**config.mk**
```make
export PLATFORM = ihp-sg13g2
export DESIGN_NAME = multicycle_control_fsm
export DESIGN_NICKNAME = d
export VERILOG_FILES = /design/src/rtl/multicycle_control_fsm.sv
export SDC_FILE = /design/constraint.sdc
export NUM_CORES = 1
export LEC_CHECK = 0
export ABC_AREA = 1
export BUFFER_PORTS_ARGS = -buffer_cell sg13g2_buf_2
export CORE_AREA = 20 20 83 86
export CTS_CLUSTER_DIAMETER = 200
export DETAILED_ROUTE_END_ITERATION = 10
export DIE_AREA = 0 0 103 106
export HOLD_SLACK_MARGIN = 0.12
export PLACE_DENSITY = 0.8
export SLEW_MARGIN = 10
export SYNTH_ARGS = -nofsm -noshare
export SYNTH_HDL_FRONTEND = slang
export SYNTH_SLANG_ARGS = --single-unit
export TNS_END_PERCENT = 100
```
**constraint.sdc**
```tcl
create_clock -name clk -period 0.9 [get_ports clk]
set_clock_uncertainty 0.05 [all_clocks]
set_input_delay 0.045 -clock clk [delete_from_list [all_inputs] [get_ports clk]]
set_output_delay 0.045 -clock clk [all_outputs]
set_load 0.01 [all_outputs]
```
**src/rtl/multicycle_control_fsm.sv**
```systemverilog
// Multi-cycle MIPS control sequencer: one datapath step per state, stalls on mem_ready.
// Outputs decode from the state register, plus the opcode latched in DECODE.
module multicycle_control_fsm #(
  parameter logic [5:0] JR_FUNCT  = 6'b001000,
  parameter bit         RA_SEL_EN = 1'b1
) (
  input  logic       clk,
  input  logic       reset,
  input  logic [5:0] opcode,
  input  logic [5:0] funct,
  input  logic       zero,
  input  logic       mem_ready,
  output logic       pcwrite,
  output logic       pcwrite_cond,
  output logic       iord,
  output logic       memread,
  output logic       memwrite,
  output logic       irwrite,
  output logic       regwrite,
  output logic       regdest,
  output logic       memtoreg,
  output logic       ra_sel,
  output logic       alusrca,
  output logic [1:0] alusrcb,
  output logic [1:0] aluop,
  output logic [1:0] pcsource,
  output logic [1:0] load_control,
  output logic [1:0] store_control,
  output logic       extend,
  output logic       lui_control,
  output logic       illegal,
  output logic [3:0] state
);
  // state  | meaning
  // FETCH  | read instruction at PC, PC+4 -> PC on mem_ready
  // DECODE | branch target -> ALUOut, dispatch on opcode
  // MEMADR | base + imm -> ALUOut
  // MEMRD  | load access, wait for mem_ready
  // MEMWB  | MDR -> rt
  // MEMWR  | store access, wait for mem_ready
  // EXEC   | R-type ALU op
  // RWB    | ALUOut -> rd
  // BRANCH | compare A,B; PC <= ALUOut if zero
  // JUMP   | PC <= jump target
  // JAL    | PC <= jump target, PC -> $31
  // JR     | PC <= A
  // IEXEC  | A + imm (addi/lui)
  // IWB    | ALUOut or imm<<16 -> rt
  typedef enum logic [3:0] {
    FETCH = 4'd0, DECODE = 4'd1, MEMADR = 4'd2, MEMRD = 4'd3, MEMWB = 4'd4,
    MEMWR = 4'd5, EXEC = 4'd6, RWB = 4'd7, BRANCH = 4'd8, JUMP = 4'd9,
    JAL = 4'd10, JR = 4'd11, IEXEC = 4'd12, IWB = 4'd13
  } state_t;

  state_t     state_q;
  state_t     decode_next;
  logic [5:0] op_q;
  logic [1:0] size_code;

  always_comb begin
    decode_next = FETCH;
    case (opcode)
      6'b100011, 6'b100000, 6'b100001, 6'b100100,
      6'b100101, 6'b101011, 6'b101000, 6'b101001: decode_next = MEMADR;
      6'b000000: decode_next = (funct == JR_FUNCT) ? JR : EXEC;
      6'b000100: decode_next = BRANCH;
      6'b000010: decode_next = JUMP;
      6'b000011: decode_next = JAL;
      6'b001000, 6'b001111: decode_next = IEXEC;
      default: decode_next = FETCH;
    endcase
  end

  always_ff @(posedge clk) begin
    if (reset) begin
      state_q <= FETCH;
      op_q    <= '0;
    end else begin
      case (state_q)
        FETCH:  if (mem_ready) state_q <= DECODE;
        DECODE: begin
          op_q    <= opcode;
          state_q <= decode_next;
        end
        // stores are 101xxx, loads 100xxx
        MEMADR: state_q <= op_q[3] ? MEMWR : MEMRD;
        MEMRD:  if (mem_ready) state_q <= MEMWB;
        MEMWR:  if (mem_ready) state_q <= FETCH;
        EXEC:   state_q <= RWB;
        IEXEC:  state_q <= IWB;
        default: state_q <= FETCH;
      endcase
    end
  end

  // word = xx11, byte = xx00, half = xx01 across the load/store opcodes
  always_comb begin
    case (op_q[1:0])
      2'b00:   size_code = 2'b01;
      2'b01:   size_code = 2'b10;
      default: size_code = 2'b00;
    endcase
  end

  always_comb begin
    pcwrite = 1'b0; pcwrite_cond = 1'b0; iord = 1'b0; memread = 1'b0;
    memwrite = 1'b0; irwrite = 1'b0; regwrite = 1'b0; regdest = 1'b0;
    memtoreg = 1'b0; ra_sel = 1'b0; alusrca = 1'b0; alusrcb = 2'b00;
    aluop = 2'b00; pcsource = 2'b00; load_control = 2'b00; store_control = 2'b00;
    extend = 1'b0; lui_control = 1'b0; illegal = 1'b0;
    case (state_q)
      FETCH: begin
        memread = 1'b1;
        alusrcb = 2'b01;
        // reset gating keeps the reset cycle free of IR/PC loads
        irwrite = mem_ready & ~reset;
        pcwrite = mem_ready & ~reset;
      end
      DECODE: begin
        alusrcb = 2'b11;
        illegal = (decode_next == FETCH);
      end
      MEMADR: begin alusrca = 1'b1; alusrcb = 2'b10; end
      MEMRD:  begin iord = 1'b1; memread = 1'b1; end
      MEMWB:  begin regwrite = 1'b1; memtoreg = 1'b1; end
      MEMWR:  begin iord = 1'b1; memwrite = 1'b1; end
      EXEC:   begin alusrca = 1'b1; aluop = 2'b10; end
      RWB:    begin regwrite = 1'b1; regdest = 1'b1; end
      BRANCH: begin alusrca = 1'b1; aluop = 2'b01; pcwrite_cond = 1'b1; pcsource = 2'b01; end
      JUMP:   begin pcwrite = 1'b1; pcsource = 2'b10; end
      JAL:    begin pcwrite = 1'b1; pcsource = 2'b10; regwrite = 1'b1; ra_sel = RA_SEL_EN; end
      JR:     begin pcwrite = 1'b1; pcsource = 2'b11; end
      IEXEC:  begin alusrca = 1'b1; alusrcb = 2'b10; end
      IWB:    begin regwrite = 1'b1; lui_control = (op_q == 6'b001111); end
      default: ;
    endcase
    if (state_q inside {MEMADR, MEMRD, MEMWB, MEMWR}) begin
      if (op_q[3]) store_control = size_code;
      else begin
        load_control = size_code;
        extend       = ~op_q[2] & ~op_q[1];
      end
    end
  end

  assign state = state_q;
endmodule

```
# == Yosys cells after proc, flatten, opt, wreduce, memory -nomap -nowiden ==
# Cells that the tools add are included.
# totals
in_bits,16
reg_bits,10
memories,0
ram_bits,0
output_inout_bits,28
latchBits,0
rom_bits,0
elab_cells,84
# classes
n_addsub,0
n_lt_le_gt_ge,0
eq_ne,32
mux,30
n_bitwise,5
n_div,0
mul,0
n_reduce_logical,15
n_shift,0
# ops
op,count
"6-bit == test, second input constant",8
4-bit one-hot mux with 7 select lines,1
"4-bit == test, second input constant",6
"6-bit by 4-bit == test with 1-bit output, second input constant",4
4-bit one-hot mux with 6 select lines,1
"4-bit by 3-bit == test with 1-bit output, second input constant",4
4-bit two-way mux,4
1-bit two-way mux,14
"6-bit by 2-bit == test with 1-bit output, second input constant",2
2-bit one-hot mux with 3 select lines,2
2-bit OR reduction,5
"4-bit by 2-bit == test with 1-bit output, second input constant",2
4-bit logical NOT,2
2-bit two-way mux,4
2-bit one-hot mux with 2 select lines,2
4-bit OR reduction,2
8-bit OR reduction,1
"6-bit by 3-bit == test with 1-bit output, second input constant",1
6-bit logical NOT,1
"2-bit inequality test, second input constant",3
"4-bit by 1-bit == test with 1-bit output, second input constant",1
4-bit nonzero test,1
3-bit two-way mux,1
1-bit inverter,3
6 further kinds,7

# == Longest topological paths before layout ==
# Gate-level depths: netlist of the first run.
# depth
ltp_word,5
ltp_mapped,10
mapped_depth_nobuf,9

# == Worst setup path after synthesis of the first run ==
# OpenSTA, ideal clock, no wires.
# synth_path
path_type,reg-to-reg
start,register state_q[1] (netlist: state[1])
end,register state_q[2] (netlist: state[2])
setup_time_ns,0.120
synth_period_minus_slack_ns,0.975
path_buffers,1
slack_ns,-0.075
required_time_ns,0.730
t_arrival_ns,0.805
path_stages_with_launch,9
cell_sequence,dfrbpq_1 buf_16 inv_8 nand2_2 o21ai_1 nand2_2 nand3_1 nor2_1 nor2_1
# synth_between
elab_chain_cells,3
elab_cells_between_ends,12
cone_classes,eq/ne (9); mux (1); reduce/logical (2)
# synth_rtl
item,line_no,text
start: declaration,55,state_t state_q;
start signal: assignment,83,state_q <= decode_next;
start signal: assignment,86,MEMADR: state_q <= op_q[3] ? MEMWR : MEMRD;
4-bit by 3-bit == test with 1-bit output (tied with other cells),79,case (state_q)
2-bit inequality test (no source line),--,
3-bit AND reduction (no source line),--,
# Parallel ways exist; a longest one is shown, timed or not.
# A chain may end at the register's enable or synchronous reset.

# == Final worst setup path of the first run ==
# layout_path
start,register state_q[3] (netlist: state[3])
end,output irwrite
# layout_between
elab_chain_cells,2
# layout_rtl
item,line_no,text
4-bit logical NOT,111,case (state_q)
1-bit two-way mux,111,
end: declaration,18,"output logic irwrite,"
# No other way between the ends.

==> results of run 1 <==
sequential cells by signal (all words and copies together), names as in the netlist:
register  flops
state         4
op_q          6
timing repair:
item,CTS,global route
hold endpoints to repair,8,0
hold buffers,7,0
gates resized for setup,27,22
setup buffers,20,13
pin swaps,11,14
endpoints found under the setup margin,34,35
stage by stage:
step / cell area [um^2] / hold WS [ns] / cells / total power [uW]
after floorplan: 1730 / 0.0477 / 158 / 1740
after detailed placement: 2260 / 0.143 / 222 / 2330
after global routing: 2860 / 0.146 / 259 / 3530
final: 2860 / 0.141 / 259 / 3340
after global placement: 2260 / 0.132 / 222 / 2290
after CTS: 2650 / 0.121 / 251 / 2900
placed cells by master (no fill, tap or decap):
master,netlist,routed
nand2_2,7,13
nor4_2,1,2
dlygate4sd3_1,0,7
nor2b_1,2,2
nand3_1,10,10
inv_4,0,3
a21oi_1,13,10
nand4_1,1,1
nand2b_1,2,2
inv_8,2,2
nor2_1,34,24
nor3_1,2,2
nand2_1,17,11
buf_2,1,51
a21oi_2,0,3
inv_1,23,17
dfrbpq_2,0,4
buf_8,0,10
or2_1,1,1
o21ai_1,13,13
inv_2,1,4
buf_1,1,36
a22oi_1,1,1
nor2b_2,1,1
tiehi,1,10
nor2_2,3,13
dfrbpq_1,10,6
how the worst max path moves through the flow:
stage / startpoint / to / cells after the start
3_3_place_gp: state[3]$_SDFFE_PP0P_ / extend / 6
3_5_place_dp: state[1]$_SDFFE_PP0P_ / state[0]$_SDFFE_PP0P_ / 9
4_1_cts: state[2]$_SDFFE_PP0P_ / extend / 9
5_1_grt: state[3]$_SDFFE_PP0P_ / irwrite / 6
2_1_floorplan: state[1]$_SDFFE_PP0P_ / state[2]$_SDFFE_PP0P_ / 8
6_report: state[3]$_SDFFE_PP0P_ / irwrite / 6
power groups by stage:
stage	Clock (uW)	Sequential [uW]	Combinational, uW
final	184	918	2230
after global routing	206	928	2400
after CTS	181	910	1810
after detailed placement	0	919	1410
after global placement	0	919	1380
after floorplan	0	939	799
metal layers:
metal	up-vias	share of wire (%)	global-route usage (%)
Metal5	-	0	0
Metal4	0	8.7	0.506
Metal3	66	36	8.72
Metal2	591	55	19.5
Metal1	688	-	-
cells by family (layout without fill, tap and decap cells):
family | after synthesis | in the layout | synth area share, %
and+or+nand+nor | 82 | 82 | 41.4
buffers and inverters | 29 | 130 | 13.8
AOI/OAI and AO/OA | 27 | 27 | 14.8
DFF | 10 | 10 | 29.4
other | 1 | 10 | 0.436
worst register-to-register path, delay by kind of cell, from the launching register on:
family | cells | stage delay (ns)
buffers and inverters | 4 | 0.36
flip-flops | 1 | 0.23
AND/OR/NAND/NOR | 2 | 0.18
AO/OA/AOI/OAI | 2 | 0.17
area by class of cell:
| class | count | area, um^2 |
|---|---|---|
| Tie cell | 10 | 72.6 |
| Fill cell | 171 | 918 |
| Clock buffer | 4 | 34.5 |
| Sequential cell | 10 | 497 |
| Timing Repair Buffer | 100 | 1040 |
| Multi-Input combinational cell | 109 | 1020 |
| Inverter | 26 | 191 |
==> impl_metrics.tcl, run 1 <==
set metrics [dict create \
    period_share_pct 126 \
    hold_viol 0 \
    setup-violations-final 34 \
    ctsHtreeMaxLevel 1 \
    synth_most_common_cell "nor2_1" \
    drt.antenna.violating_nets 0 \
    power_switching_uw 1330 \
    worstPathArrival_ns 1.04 \
    netlist_top_cells_count "nor2_1 (34), inv_1 (23), nand2_1 (17)" \
    route.metal3.wl_um 2070 \
    yosys-top-cells-area "dfrbpq_1 (29%), nor2_1 (15%), inv_1 (7.5%)" \
    reg2reg_slack_ns -0.20 \
    antenna_found_initial 0 \
    ff2ff_path_depth 8 \
    coreArea_um2 3770 \
    critPathSlowestCell "dfrbpq_2" \
    cp_top_family "buffers and inverters" \
    post_synth_inst_count 149 \
    drc_errors 0 \
    clockRootBuffer "buf_2" \
    crit_chain "nor2_2 -> buf_1 -> inv_2 -> nor4_2 -> buf_2 -> buf_8" \
    io_pins 44 \
    clock_latency_ns 0.17 \
    internal_power_uw 2010 \
    synth_seq_cells 10 \
    dp_hpwl_um 3670 \
    combPwrFrac_pct 67.0 \
    drv_fanout 0 \
    min_period_ns 1.13 \
    p_seq_share_pct 27.5 \
    critPathKind "flip-flop to output port" \
    wl_metal4_um 501 \
    drt-total-wl_um 5760 \
    fp.dieArea_um2 10900 \
    power_density_nw_per_um2 1170 \
    area_growth_pct 71.6 \
    die_x_um 103 \
    fin_nets 276 \
    vias_per_cell 5.19 \
    min_path_type "input port to flip-flop" \
    whs_path_depth 4 \
    crit_buf_inv 4 \
    grt_pass1_wl_um 8040 \
    cts_inserted_buffers 3 \
    cts_tree "built" \
    p_sw_share_pct 39.7 \
    drive_above_1_share_pct 40.9 \
    timing.rr.end "op_q[0]$_SDFFE_PP0P_" \
    p_clk_share_pct 5.5 \
    globalRouteOverflowTotal 0 \
    drtPass1Iterations 4 \
    yosysTopAreaCell "dfrbpq_1" \
    r2r-start "state[3]$_SDFFE_PP0P_" \
    setup_tns_ns -4.95 \
    grt_pass1_vias 1298 \
    post_drt_wl_per_cell_um 22.3 \
    cellLeakagePower_uw 0.0828 \
    worst_slack_ns -0.234 \
    vias 1345 \
    utilization_pct 75.7 \
    rsz0062_at_grt "yes" \
    worstHoldStart "mem_ready" \
    synth.top_cell.area_share_pct 29.4 \
    die_y_um 106 \
    ys_seq_area_share_pct 29.4 \
    cpPeakStageDelay_ns 0.23 \
    start_util_pct 44.1 \
    fmax_ghz 0.882 \
    peakVddDrop_mv 12.7 \
    maxSlewViolCount 0 \
    slew_headroom_pct 93.8 \
    maxCapViolCount 0 \
    drt-initial-drc-count 124 \
    start_kind "flip-flop" \
    drt-metal2-wl_um 3200 \
    clock_path_buffers 2 \
    worst_pin_slew_ns 0.154 \
    synth_area_um2 1660 \
    path_clk_slew_ns 0.07 \
    port_buffers 42 \
    path_max_fanout 5 \
    failed_checks "setup timing" \
    status "complete, but fails checks" \
    synthFlopType "dfrbpq_1" \
    required_ns 0.81 \
    place.gp.congestion 0.563 \
    critPathCaptureType "output port" \
    dp_slack_ns -0.0537 \
    cts.sinks 10 \
    ys_warn_count 1 \
    diodes 0 \
    rows 16 \
    avgSynthCellArea_um2 11.2 \
    yosysUniqueCellTypes 24 \
    grt_max_degree 9 \
    worstHoldEndpoint "state[1]$_SDFFE_PP0P_" \
    grt_util_all_layers_pct 6.74 \
    n_tap_cell 0 \
]
(Power assumes the default switching activity.)
==> run 2, diff against run 1 <==
--- a/config.mk
+++ b/config.mk
@@ -5,14 +5,13 @@
 export SDC_FILE = /design/constraint.sdc
 export NUM_CORES = 1
 export LEC_CHECK = 0
-export ABC_AREA = 1
 export BUFFER_PORTS_ARGS = -buffer_cell sg13g2_buf_2
-export CORE_AREA = 20 20 83 86
+export CORE_MARGIN = 20
+export CORE_UTILIZATION = 45
 export CTS_CLUSTER_DIAMETER = 200
 export DETAILED_ROUTE_END_ITERATION = 10
-export DIE_AREA = 0 0 103 106
 export HOLD_SLACK_MARGIN = 0.12
-export PLACE_DENSITY = 0.8
+export PLACE_DENSITY = 0.82
 export SLEW_MARGIN = 10
 export SYNTH_ARGS = -nofsm -noshare
 export SYNTH_HDL_FRONTEND = slang
==> run 2 against run 1 <==
The run still ends with setup timing unresolved. Final area up 9.8%. Synthesized cell count down 2.0%. Count of clock-buffer cells in the layout unchanged. Combinational power up 17%. Synthesized area up 6.1%. First-iteration DRC count up 85%. Worst setup slack worse by 0.082 ns. Via count up 26%.
==> impl_metrics.tcl, run 2 <==
set metrics [dict create \
    status "complete, but fails checks" \
    failed_checks "setup timing" \
    drtPass1Iterations 6 \
    critPathSlowestCell "dfrbpq_2" \
    grt_util_all_layers_pct 8.77 \
    setup-violations-final 33 \
    start_util_pct 49.9 \
    yosys-top-cells-area "dfrbpq_1 (28%), nor2_1 (7.4%), a21oi_1 (7.2%)" \
    setup_tns_ns -6.50 \
    yosysTopAreaCell "dfrbpq_1" \
    vias 1691 \
    rsz0062_at_grt "yes" \
    netlist_top_cells_count "nor2_1 (18), nand2_1 (16), a21oi_1 (14)" \
    min_path_type "input port to flip-flop" \
    drt-total-wl_um 8170 \
    rows 15 \
    path_clk_slew_ns 0.08 \
    critPathLaunch "state[0]$_SDFFE_PP0P_" \
    diodes 0 \
    power_density_nw_per_um2 1170 \
    worst_slack_ns -0.316 \
    drc_errors 0 \
    fin_nets 272 \
    place.gp.congestion 0.569 \
    peakVddDrop_mv 16.3 \
    synth_most_common_cell "nor2_1" \
    area_growth_pct 77.6 \
    antenna_found_initial 0 \
    post_synth_inst_count 146 \
    yosysUniqueCellTypes 31 \
    coreArea_um2 3540 \
    maxCapViolCount 0 \
    post_drt_wl_per_cell_um 32.0 \
    grt_max_degree 9 \
    critPathCaptureType "output port" \
    vias_per_cell 6.63 \
    ctsHtreeMaxLevel 1 \
    hold_viol 0 \
    cts_inserted_buffers 3 \
    worstPathArrival_ns 1.12 \
    drive_above_1_share_pct 48.2 \
    required_ns 0.81 \
    cts_tree "built" \
    drt.antenna.violating_nets 0 \
    fp.dieArea_um2 10500 \
    worstHoldStart "opcode[2]" \
    top_register "op_q" \
    final_common_cell "buf_2" \
    grt_pass1_vias 1480 \
    die_y_um 103 \
    n_tap_cell 0 \
    start_kind "flip-flop" \
    layout_common_cells "buf_2 (57), buf_1 (34), nor2_2 (13)" \
    avgSynthCellArea_um2 12.1 \
    utilization_pct 88.6 \
    drv_fanout 0 \
    cpPeakStageDelay_ns 0.25 \
    crit_chain "buf_2 -> xnor2_1 -> buf_1 -> and2_1 -> buf_1 -> buf_2" \
    drt-initial-drc-count 230 \
    fmax_ghz 0.822 \
    grt_pass1_wl_um 10100 \
    globalRouteOverflowTotal 0 \
    clock_path_buffers 2 \
    synth_area_um2 1770 \
    synth.top_cell.area_share_pct 27.8 \
    maxSlewViolCount 0 \
    period_share_pct 135 \
    slew_headroom_pct 89.6 \
    largest_reg_flops 6 \
    io_pins 44 \
    clockRootBuffer "buf_2" \
    path_max_fanout 5 \
    synth_seq_cells 10 \
    ys_warn_count 1 \
    clock_latency_ns 0.18 \
    critPathKind "flip-flop to output port" \
    min_period_ns 1.22 \
    synthFlopType "dfrbpq_1" \
    dp_hpwl_um 4170 \
    worst_pin_slew_ns 0.262 \
    r2r-start "state[1]$_SDFFE_PP0P_" \
    port_buffers 42 \
    die_x_um 103 \
    ys_seq_area_share_pct 27.8 \
    cts.sinks 10 \
    cellLeakagePower_uw 0.0582 \
]
-- run 2: cell count changes in the layout (fill, tap and decap cells not counted), sizes merged, moves of 5 or more --
cell,delta
buf,+8
nor2b,+6
nand2,-7
and2,+6
nand2b,+5
nor3,+10
a21o,+6
o21ai,-9
inv,-20
nand3,-6
nor2,-17
-- run 2: logic make-up after synthesis --
family                 count (synthesis)  synth area share [%]
AO/OA/AOI/OAI                         31                  18.3
buffers and inverters                 16                  8.33
other                                  1                 0.411
AND/OR/NAND/NOR                       85                  42.8
XOR/XNOR                               3                  2.47
flip-flops                            10                  27.8
-- run 2: metrics by stage --
stage / instances / hold WS [ns] / power (uW) / cell area (um^2) / setup WS, ns
2_1_floorplan: 155 / 0.0737 / 1770 / 1860 / -0.0441
3_3_place_gp: 222 / 0.144 / 2400 / 2440 / -0.0445
3_5_place_dp: 222 / 0.149 / 2450 / 2440 / -0.105
4_1_cts: 247 / 0.121 / 3090 / 2900 / -0.173
5_1_grt: 255 / 0.127 / 3840 / 3140 / -0.377
6_report: 255 / 0.119 / 3670 / 3140 / -0.316
-- run 2: power breakdown --
part           switching, uW  internal (uW)
clock network            126           79.6
registers                102            764
logic                   1240           1360
total                   1470           2200
-- run 2: worst paths after layout --
| path | depth (start not counted) | slack, ns | endpoint |
|---|---|---|---|
| setup reg to reg | 9 | -0.31 | state[3]$_SDFFE_PP0P_ |
| setup / recovery | 6 | -0.32 | memread |
| hold reg to reg | 2 | 0.29 | op_q[4]$_SDFFE_PP0P_ |
| hold / removal | 3 | 0.12 | state[3]$_SDFFE_PP0P_ |
-- run 2: critical path, delay by kind of cell (launching register included) --
kind | cells | cell delay (ns)
buffers and inverters | 4 | 0.42
XOR/XNOR | 1 | 0.16
AND/OR/NAND/NOR | 1 | 0.11
flip-flops | 1 | 0.25
-- run 2: metal layers --
metal   wire length [um]  vias up  global-route usage, %
Metal4              1330        2                   1.51
Metal2              3610      786                   23.3
Metal1                 -      716                      -
Metal3              3200      187                   12.0
Metal5                25        -                      0
-- run 2: layout make-up --
| type | count | area (um^2) |
|---|---|---|
| clock buffers | 4 | 34.5 |
| fillers | 122 | 403 |
| inverters | 6 | 32.7 |
| multi-input cells | 119 | 1320 |
| flip-flops and latches | 10 | 497 |
| tie cells | 10 | 72.6 |
| repair buffers | 106 | 1180 |
-- run 2: repair_timing --
| item | CTS | global route |
|---|---|---|
| setup buffers | 18 | 10 |
| pin swaps | 17 | 22 |
| endpoints found under the hold margin | 6 | 0 |
| hold buffers | 5 | 0 |
| setup endpoints to repair | 33 | 34 |
| gates resized for setup | 44 | 28 |
==> run 3, diff against run 2 <==
--- a/config.mk
+++ b/config.mk
@@ -7,11 +7,11 @@
 export LEC_CHECK = 0
 export BUFFER_PORTS_ARGS = -buffer_cell sg13g2_buf_2
 export CORE_MARGIN = 20
-export CORE_UTILIZATION = 45
+export CORE_UTILIZATION = 40
 export CTS_CLUSTER_DIAMETER = 200
 export DETAILED_ROUTE_END_ITERATION = 10
 export HOLD_SLACK_MARGIN = 0.12
-export PLACE_DENSITY = 0.82
+export PLACE_DENSITY = 0.75
 export SLEW_MARGIN = 10
 export SYNTH_ARGS = -nofsm -noshare
 export SYNTH_HDL_FRONTEND = slang
==> run 3 against run 2 <==
The run still ends with setup timing unresolved. Clock power about the same. Register-to-register slack better by 0.07 ns. Total power fell by 3.0%. Final area is 3.6% higher. Largest cell class unchanged.
==> impl_metrics.tcl, run 3 (synthesized netlist as in run 2, its figures left out) <==
set metrics [dict create \
    die_x_um 106 \
    rows 16 \
    place.gp.congestion 0.588 \
    cts_inserted_buffers 3 \
    coreArea_um2 4010 \
    rsz0062_at_grt "yes" \
    internal_power_uw 2180 \
    clock_latency_ns 0.19 \
    path_clk_slew_ns 0.09 \
    peakVddDrop_mv 12.4 \
    fp.dieArea_um2 11300 \
    clockRootBuffer "buf_2" \
    drive_above_1_share_pct 46.2 \
    drc_errors 0 \
    p_clk_share_pct 5.8 \
    top_register "op_q" \
    critPathKind "flip-flop to output port" \
    dp.cells 220 \
    vias_per_cell 6.01 \
    cellLeakagePower_uw 0.0858 \
    globalRouteOverflowTotal 0 \
    hold_viol 0 \
    die_y_um 106 \
    diodes 0 \
    area_growth_pct 84.1 \
    post_drt_wl_per_cell_um 27.5 \
    layout_common_cells "buf_2 (57), buf_1 (38), buf_8 (17)" \
    grt_pass1_wl_um 10200 \
    critPathCaptureType "output port" \
    cts.sinks 10 \
    io_pins 44 \
    drt.antenna.violating_nets 0 \
    finalNonFillerCells 266 \
    n_tap_cell 0 \
    power_density_nw_per_um2 1100 \
    period_share_pct 128 \
    worst_slack_ns -0.254 \
    start_kind "flip-flop" \
    grt_pass1_vias 1549 \
    vias 1599 \
    port_buffers 42 \
    p_seq_share_pct 24.5 \
    setup_tns_ns -5.66 \
    worst_pin_slew_ns 0.242 \
    required_ns 0.81 \
    ctsHtreeMaxLevel 1 \
    drt-initial-drc-count 170 \
    fin_nets 283 \
    maxSlewViolCount 0 \
    combPwrFrac_pct 69.7 \
    setup-violations-final 34 \
    drt-total-wl_um 7330 \
    start_util_pct 44.1 \
    worstPathArrival_ns 1.06 \
    drtPass1Iterations 4 \
    whs_path_depth 4 \
    maxCapViolCount 0 \
    ff2ff_path_depth 6 \
    grt_max_degree 9 \
    min_period_ns 1.15 \
    power.total_uw 3560 \
    power_switching_uw 1380 \
    slew_headroom_pct 90.3 \
    path_max_fanout 7 \
    dp_hpwl_um 4140 \
    largest_reg_flops 6 \
    antenna_found_initial 0 \
    hold_slack_ns 0.133 \
    grt_util_all_layers_pct 8.36 \
    status "complete, but fails checks" \
    final_common_cell "buf_2" \
    fmax_ghz 0.867 \
    cts_tree "built" \
    clock_path_buffers 2 \
    drv_fanout 0 \
    failed_checks "setup timing" \
    p_sw_share_pct 38.7 \
    min_path_type "input port to flip-flop" \
]
run 3: power by group through the flow:
stage	sequential [uW]	combinational [uW]	clock, uW
2_1_floorplan	855	911	0
3_3_place_gp	870	1400	0
3_5_place_dp	882	1430	0
4_1_cts	851	2050	193
5_1_grt	878	2620	224
6_report	871	2480	208
run 3: through the flow:
| step | instance area [um^2] | setup slack (ns) | util [%] |
|---|---|---|---|
| 2_1_floorplan | 1860 | -0.0441 | - |
| 3_3_place_gp | 2370 | -0.0686 | 59.1 |
| 3_5_place_dp | 2370 | -0.0995 | 59.1 |
| 4_1_cts | 3020 | -0.165 | 75.3 |
| 5_1_grt | 3250 | -0.332 | 81.1 |
| 6_report | 3250 | -0.254 | 81.1 |
run 3: worst paths after layout:
path | start | end | slack [ns]
min | opcode[2] | op_q[2]$_SDFFE_PP0P_ | 0.13
max reg2reg | state[2]$_SDFFE_PP0P_ | state[1]$_SDFFE_PP0P_ | -0.24
max | state[1]$_SDFFE_PP0P_ | store_control[0] | -0.25
min reg2reg | op_q[4]$_SDFFE_PP0P_ | op_q[4]$_SDFFE_PP0P_ | 0.27
run 3: worst max-delay path: stages, from the launching register on:
cell	delay (ns)
dfrbpq_2	0.25
xnor2_1	0.12
nor2_2	0.09
nand2b_1	0.10
buf_2	0.12
nor3_2	0.10
buf_2	0.10
run 3: routing by layer:
metal / GRT usage (%) / wire length (um)
Metal5: 0 / 0
Metal3: 11.9 / 2960
Metal2: 21.9 / 3650
Metal4: 1.05 / 717
run 3: final cells by class:
type | count | area, um^2
Multi-Input combinational cell | 119 | 1310
Timing Repair Buffer | 117 | 1300
Fill cell | 139 | 757
Sequential cell | 10 | 497
Tie cell | 10 | 72.6
Clock buffer | 4 | 34.5
Inverter | 6 | 32.7
run 3: timing repair:
| item | in CTS | in global routing |
|---|---|---|
| pin swaps | 35 | 16 |
| setup endpoints to repair | 34 | 35 |
| setup buffers | 27 | 9 |
| resized for setup | 51 | 26 |
| endpoints found under the hold margin | 8 | 0 |
| hold buffers | 8 | 0 |
